--- config.mk ---
export PLATFORM = ihp-sg13g2
export DESIGN_NAME = pwm_duty_ramp
export DESIGN_NICKNAME = d
export VERILOG_FILES = /design/src/rtl/pwm_duty_ramp.sv
export SDC_FILE = /design/constraint.sdc
export NUM_CORES = 1
export LEC_CHECK = 0
export BUFFER_PORTS_ARGS = -buffer_cell sg13g2_buf_2
export CORE_MARGIN = 17
export CORE_UTILIZATION = 52
export CTS_BUF_LIST = sg13g2_buf_2
export DETAILED_ROUTE_END_ITERATION = 8
export PLACE_DENSITY = 0.72
export SYNTH_ARGS = -nofsm -noshare
export SYNTH_HDL_FRONTEND = slang
export SYNTH_SLANG_ARGS = --single-unit
--- constraint.sdc ---
create_clock -name clk -period 2.6 [get_ports clk]
set_input_delay 0.26 -clock clk [delete_from_list [all_inputs] [get_ports clk]]
set_output_delay 0.26 -clock clk [all_outputs]
set_load 0.005 [all_outputs]
--- src/rtl/pwm_duty_ramp.sv ---
// Duty-cycle generator for a downstream PWM: automatic triangle ramp with a
// programmable step prescaler, or manual up/down stepping, both saturating.
module pwm_duty_ramp #(
    parameter int DUTY_W = 4,
    parameter int CNT_W  = 16
) (
    input  logic              clk,
    input  logic              reset,
    input  logic              en,
    input  logic              mode,
    input  logic              up,
    input  logic              down,
    input  logic [CNT_W-1:0]  step_period,
    output logic [DUTY_W-1:0] duty,
    output logic              dir,
    output logic              step_tick
);

    localparam logic [DUTY_W-1:0] DUTY_MAX  = {DUTY_W{1'b1}};
    localparam logic [DUTY_W-1:0] DUTY_ZERO = {DUTY_W{1'b0}};
    localparam logic [DUTY_W-1:0] DUTY_ONE  = {{(DUTY_W-1){1'b0}}, 1'b1};
    localparam logic [CNT_W-1:0]  CNT_ZERO  = {CNT_W{1'b0}};
    localparam logic [CNT_W-1:0]  CNT_ONE   = {{(CNT_W-1){1'b0}}, 1'b1};

    typedef enum logic [1:0] {
        OP_HOLD   = 2'd0,
        OP_RAMP   = 2'd1,
        OP_MANUAL = 2'd2
    } op_e;

    logic [DUTY_W-1:0] duty_r;
    logic              dir_r;
    logic [CNT_W-1:0]  cnt_r;
    logic              tick_r;

    logic [DUTY_W-1:0] duty_nxt_s;
    logic              dir_nxt_s;
    logic [CNT_W-1:0]  cnt_nxt_s;
    logic              tick_nxt_s;
    logic [CNT_W-1:0]  step_last_s;
    op_e               op_s;

    // Operation select and terminal count; a zero period behaves like one.
    always_comb begin
        step_last_s = CNT_ZERO;
        op_s        = OP_HOLD;
        if (step_period == CNT_ZERO) begin
            step_last_s = CNT_ZERO;
        end else begin
            step_last_s = step_period - CNT_ONE;
        end
        if (!en) begin
            op_s = OP_HOLD;
        end else if (mode) begin
            op_s = OP_MANUAL;
        end else begin
            op_s = OP_RAMP;
        end
    end

    // Next-state logic; the >= compare lets a lowered period step at once.
    always_comb begin
        duty_nxt_s = duty_r;
        dir_nxt_s  = dir_r;
        cnt_nxt_s  = cnt_r;
        tick_nxt_s = 1'b0;
        case (op_s)
            OP_RAMP: begin
                if (cnt_r >= step_last_s) begin
                    cnt_nxt_s  = CNT_ZERO;
                    tick_nxt_s = 1'b1;
                    if (dir_r) begin
                        if (duty_r == DUTY_MAX) begin
                            dir_nxt_s  = 1'b0;
                            duty_nxt_s = DUTY_MAX - DUTY_ONE;
                        end else begin
                            duty_nxt_s = duty_r + DUTY_ONE;
                        end
                    end else begin
                        // Turn around at zero without dwelling there.
                        if (duty_r == DUTY_ZERO) begin
                            dir_nxt_s  = 1'b1;
                            duty_nxt_s = DUTY_ONE;
                        end else begin
                            duty_nxt_s = duty_r - DUTY_ONE;
                        end
                    end
                end else begin
                    cnt_nxt_s = cnt_r + CNT_ONE;
                end
            end
            OP_MANUAL: begin
                cnt_nxt_s = CNT_ZERO;
                if (up && !down) begin
                    if (duty_r != DUTY_MAX) begin
                        duty_nxt_s = duty_r + DUTY_ONE;
                    end else begin
                        duty_nxt_s = duty_r;
                    end
                end else if (down && !up) begin
                    if (duty_r != DUTY_ZERO) begin
                        duty_nxt_s = duty_r - DUTY_ONE;
                    end else begin
                        duty_nxt_s = duty_r;
                    end
                end else begin
                    duty_nxt_s = duty_r;
                end
            end
            default: begin
                duty_nxt_s = duty_r;
                dir_nxt_s  = dir_r;
                cnt_nxt_s  = cnt_r;
                tick_nxt_s = 1'b0;
            end
        endcase
    end

    // State and output registers with synchronous reset.
    always_ff @(posedge clk) begin
        if (reset) begin
            duty_r <= DUTY_ZERO;
            dir_r  <= 1'b1;
            cnt_r  <= CNT_ZERO;
            tick_r <= 1'b0;
        end else begin
            duty_r <= duty_nxt_s;
            dir_r  <= dir_nxt_s;
            cnt_r  <= cnt_nxt_s;
            tick_r <= tick_nxt_s;
        end
    end

    assign duty      = duty_r;
    assign dir       = dir_r;
    assign step_tick = tick_r;

endmodule

# Word-level counts from Yosys, hierarchy flattened
# Index checks and enable logic that the tools add are counted.
# totals
ff_bits	22
inputBits	22
elab_cells	47
# op_classes
add_sub_neg	4
order_cmp	1
n_eq_ne	8
muxes	18
bitwise	1
reduce_logical	11
# op_table
op	n
2-to-1 mux 16 bit	2
2-to-1 mux 4 bit	8
one-hot mux 16 bit (2 select lines)	1
adder 16 x 1 -> 16 bit, second input constant	1
>= comparator 16 bit	1
zero test 16 bit	1
subtractor 16 x 1 -> 16 bit, second input constant	1
!= test 3 bit, second input constant	3
one-hot mux 4 bit (2 select lines)	1
AND reduction 5 bit	1
adder 4 x 1 -> 4 bit, second input constant	1
equality test 4 bit, second input constant	1
zero test 4 bit	1
2-to-1 mux 1 bit	4
2-to-1 mux 2 bit	2
!= test 4 bit, second input constant	1
nonzero test 4 bit	1
subtractor 4 x 1 -> 4 bit, second input constant	1
equality test 2 x 1 -> 1 bit, second input constant	1
equality test 2 bit, second input constant	1
logical AND 1 bit	2
zero test 1 bit	2
!= test 2 bit, second input constant	1
AND reduction 2 bit	1
other kinds (3)	3

# Logic depth before layout (Yosys ltp)
# depth
word_depth	5
mapped_depth	12
ltp_nobuf	8

# Least setup slack after synthesis
# OpenSTA, ideal clock, no wires.
# synth_path
path_type	input port to flip-flop
start	input step_period[5]
end	register cnt_r[9]
setup_ps	138
arrival_time_ps	1656
required_ps	2462
slack_ps	806
stages	11
cell_sequence	buf_4 or4_1 buf_4 nor4_2 a22oi_1 and3_1 or4_1 a21o_1 a21o_1 buf_8 a221oi_1
# synth_via
elab_chain_len	5
word_cells_on_any_way	6
cone_classes	1 x add/sub; 1 x order compare; 3 x mux; 1 x reduce/logical
# synth_rtl
item	line_no	text
start, declared	13	input logic [CNT_W-1:0] step_period,
subtractor 16 x 1 -> 16 bit / zero test 16 bit (equally long branches)	50, 47	
2-to-1 mux 16 bit (*)	47	if (step_period == CNT_ZERO) begin
>= comparator 16 bit (*)	69	if (cnt_r >= step_last_s) begin
2-to-1 mux 16 bit (*)	69	
one-hot mux 16 bit (2 select lines) (*)	67	case (op_s)
end signal, assigned	129	cnt_r <= cnt_nxt_s;
end, declared	33	logic [CNT_W-1:0] cnt_r;
# Every way passes the cells marked *; elsewhere a longest branch is shown, timed or not.
# A chain may end at the register's enable or synchronous reset.

# Worst setup path in the final report
# layout_path
start	input step_period[2]
end	register duty_r[2], in the netlist duty[2]
# layout_via
elab_chain_len	5
word_cells_on_any_way	6
cone_classes	1 x add/sub; 1 x order compare; 1 x eq/ne; 1 x mux; 2 x reduce/logical
# layout_rtl
item	line_no	text
subtractor 16 x 1 -> 16 bit / zero test 16 bit (equally long branches)	50, 47	
2-to-1 mux 16 bit (*)	47	
>= comparator 16 bit (*)	69	
!= test 2 bit (no line) (*)	n/a	
AND reduction 5 bit (no line) (*)	n/a	
end signal, assigned	127	duty_r <= duty_nxt_s;
end, declared	31	logic [DUTY_W-1:0] duty_r;
# Marked as above.

==> impl_metrics.json <==
{
  "ys_seq_area_frac": 0.272,
  "finClkSkew_ps": 10.7,
  "syn-instance-count": 300,
  "postLayoutCellArea_mm2": 0.00436,
  "timing.slew.headroom": 0.867,
  "synth_cell_type_count": 33,
  "vdd_drop_max_v": 0.00171,
  "hold_buffers": 0,
  "worst_slew_pin_slew_ps": 333,
  "postPlaceCellArea_mm2": 0.00430,
  "holdPathEnd": "step_tick",
  "metal2Wirelength_mm": 4.10,
  "finalCriticalPeriod_ps": 2070,
  "cp-end-kind": "register",
  "drt-pass1-iter-count": 4,
  "grt_pass1_wl_mm": 13.0,
  "yosysWarningCount": 1,
  "clk_pin_slew_ps": 70,
  "avgSynthCellArea_um2": 13.2,
  "fmax_mhz": 482,
  "rsz0062_at_grt": "false",
  "netlist_area_mm2": 0.00396,
  "cap_violations": 0,
  "vias": 2293,
  "postRouteWirelength_mm": 7.60,
  "n_fill_cell": 421,
  "rrSetupSlack_ps": 760,
  "cts_tree": "done",
  "io_pins": 28,
  "syn_to_final_growth_pct": 10.1,
  "viasPerCell": 6.42,
  "wl_metal3_mm": 3.31,
  "die_h_um": 121,
  "synth_seq_cells": 22,
  "cts_buffers": 5,
  "setup_viol": 0,
  "diodes": 0,
  "cp-start-kind": "primary input",
  "start_util": 0.548,
  "grt_use_total": 0.0743,
  "cp_max_fo": 8,
  "layout-drive-gt1-share": 0.104,
  "hp-start": "en",
  "powerDensity_mw_per_mm2": 152,
  "rr_endpoint": "cnt_r[15]",
  "hp-class": "in2reg",
  "hold-path-cell-count": 3,
  "drtAntennaViolNets": 0,
  "taps": 0,
  "leakage_uw": 0.193,
  "grt_max_degree": 9,
  "htreeDepth": 2,
  "wl_per_cell_um": 21.3,
  "cts-resized-gates": 0,
  "setup_tns_ps": 0,
  "run_status": "finished, final reports clean",
  "maxSlewViolCount": 0,
  "r2r_cells": 7,
  "row_count": 22,
  "final_hold_viol_count": 0,
  "antenna_found_initial": 0,
  "place_congestion": 0.490,
  "core_mm2": 0.00722,
  "worstPathRequired_ps": 2670,
  "grt-ovfl-total": 0,
  "die-area_mm2": 0.0147,
  "place_hpwl_mm": 6.09,
  "crit_type": "in2reg",
  "cts_sinks": 22,
  "timing.final.crit_share": 0.798,
  "root_buffer": "buf_2",
  "routed.top_layer": "Metal4",
  "nets": 379,
  "clockBufferDepth": 2,
  "drt_iter0_markers": 96,
  "wl_metal4_um": 194,
  "route.detailed.drc": 0,
  "die_x_um": 121,
  "cp_data_arrival_time_ps": 2140,
  "drv_fanout": 0,
  "grt_pass1_vias": 2287,
  "portBuffers": 27,
  "postCtsSetupRepairBufs": 0,
  "reg2reg_from": "cnt_r[2]",
  "clk_latency_ps": 200
}
==> stage by stage <==
stage	instances	power (µW)	utilization	setup slack (ps)	hold WS, ps
floorplan	321	527	-	806	299
global route	357	689	0.603	382	349
global placement	350	553	0.595	395	341
CTS	357	665	0.603	544	348
finish	357	660	0.603	526	358
detailed placement	350	554	0.595	334	345
==> layer usage <==
metal,track usage,up-vias
Metal1,-,1198
Metal2,0.192,1043
Metal3,0.114,52
Metal4,0,0
Metal5,0,-
==> cells in the final DEF, fill, tap and decap left out, types with 4 or more instances in the layout <==
| master | Yosys | final |
|---|---|---|
| a21o_1 | 8 | 8 |
| a21oi_1 | 37 | 37 |
| a221oi_1 | 10 | 10 |
| a22oi_1 | 7 | 7 |
| and2_1 | 9 | 9 |
| buf_1 | 9 | 19 |
| buf_2 | 3 | 32 |
| dfrbpq_1 | 22 | 22 |
| inv_1 | 14 | 16 |
| mux2_1 | 9 | 9 |
| nand2_1 | 10 | 10 |
| nand2b_1 | 12 | 12 |
| nand3_1 | 14 | 14 |
| nand3b_1 | 7 | 7 |
| nand4_1 | 8 | 8 |
| nor2_1 | 18 | 18 |
| nor2b_1 | 15 | 15 |
| nor3_1 | 9 | 9 |
| o21ai_1 | 28 | 28 |
| or2_1 | 8 | 8 |
| or3_1 | 7 | 7 |
| or4_1 | 9 | 9 |
| tiehi | 1 | 22 |
| xnor2_1 | 7 | 7 |
| xor2_1 | 4 | 4 |
==> worst max path at each step <==
stage	start	endpoint	slack, ps	cells after the start
3_5_place_dp	step_period[2]	cnt_r[15]	330	11
5_1_grt	step_period[2]	duty[2]	380	11
3_3_place_gp	step_period[2]	cnt_r[9]	400	11
6_report	step_period[2]	duty[2]	530	11
2_1_floorplan	step_period[5]	cnt_r[9]	810	11
4_1_cts	step_period[2]	cnt_r[15]	540	11
==> logic make-up (layout without fill, tap and decap cells) <==
logic type                after synthesis  count (layout)  share of synthesized area
AOI/OAI and AO/OA                      91              91                      0.234
xor gates and xnor gates               11              11                     0.0404
buffers and inverters                  31              67                     0.0679
DFF                                    22              22                      0.272
muxes                                   9               9                     0.0413
other                                   1              22                    0.00183
and+or+nand+nor                       135             135                      0.342
==> report_power, final <==
group	internal [µW]	total [µW]	switching, µW
Combinational	37.5	90.7	53.2
Sequential	454	456	1.88
Clock	40.8	113	72.0
==> flip-flops by register name (all words and copies together) (netlist names) <==
signal,flops
cnt_r,16
duty,4
dir,1
step_tick,1
==> critical path: stages <==
cell,delay (ps)
buf_2,100
or4_1,300
buf_1,180
or4_1,260
o21ai_1,170
nand3_1,110
a21oi_1,230
or2_1,140
a21o_1,90
buf_1,180
a221oi_1,120
==> cell usage after synthesis <==
cell / instances / area share
xnor2_1: 7 / 0.026
buf_1: 9 / 0.017
nand3b_1: 7 / 0.022
nor2b_1: 15 / 0.034
inv_1: 14 / 0.019
and3_1: 2 / 0.0064
mux2_1: 9 / 0.041
dfrbpq_1: 22 / 0.27
nand3_1: 14 / 0.032
nand2b_1: 12 / 0.028
nand2_1: 10 / 0.018
a221oi_1: 10 / 0.037
or2_1: 8 / 0.018
nor3_2: 1 / 0.0041
and4_1: 2 / 0.0073
a22oi_1: 7 / 0.019
and2_1: 9 / 0.021
tiehi: 1 / 0.0018
buf_4: 2 / 0.0073
a21oi_2: 1 / 0.0037
xor2_1: 4 / 0.015
nor4_2: 3 / 0.017
nor4_1: 1 / 0.0028
a21oi_1: 37 / 0.085
buf_2: 3 / 0.0069
nor2_1: 18 / 0.033
nand4_1: 8 / 0.022
buf_8: 3 / 0.018
nor3_1: 9 / 0.021
or4_1: 9 / 0.033
o21ai_1: 28 / 0.064
or3_1: 7 / 0.022
a21o_1: 8 / 0.026
==> layout make-up <==
cell class | instances | area [µm²] | area share
sequential | 22 | 1080 | 0.247
multi-input combinational | 246 | 2600 | 0.598
clock buffer | 5 | 45.4 | 0.0104
clock inverter | 2 | 10.9 | 0.00250
timing repair buffer | 46 | 383 | 0.0879
inverter | 14 | 76.2 | 0.0175
tie | 22 | 160 | 0.0367
(Power assumes the default switching activity.)
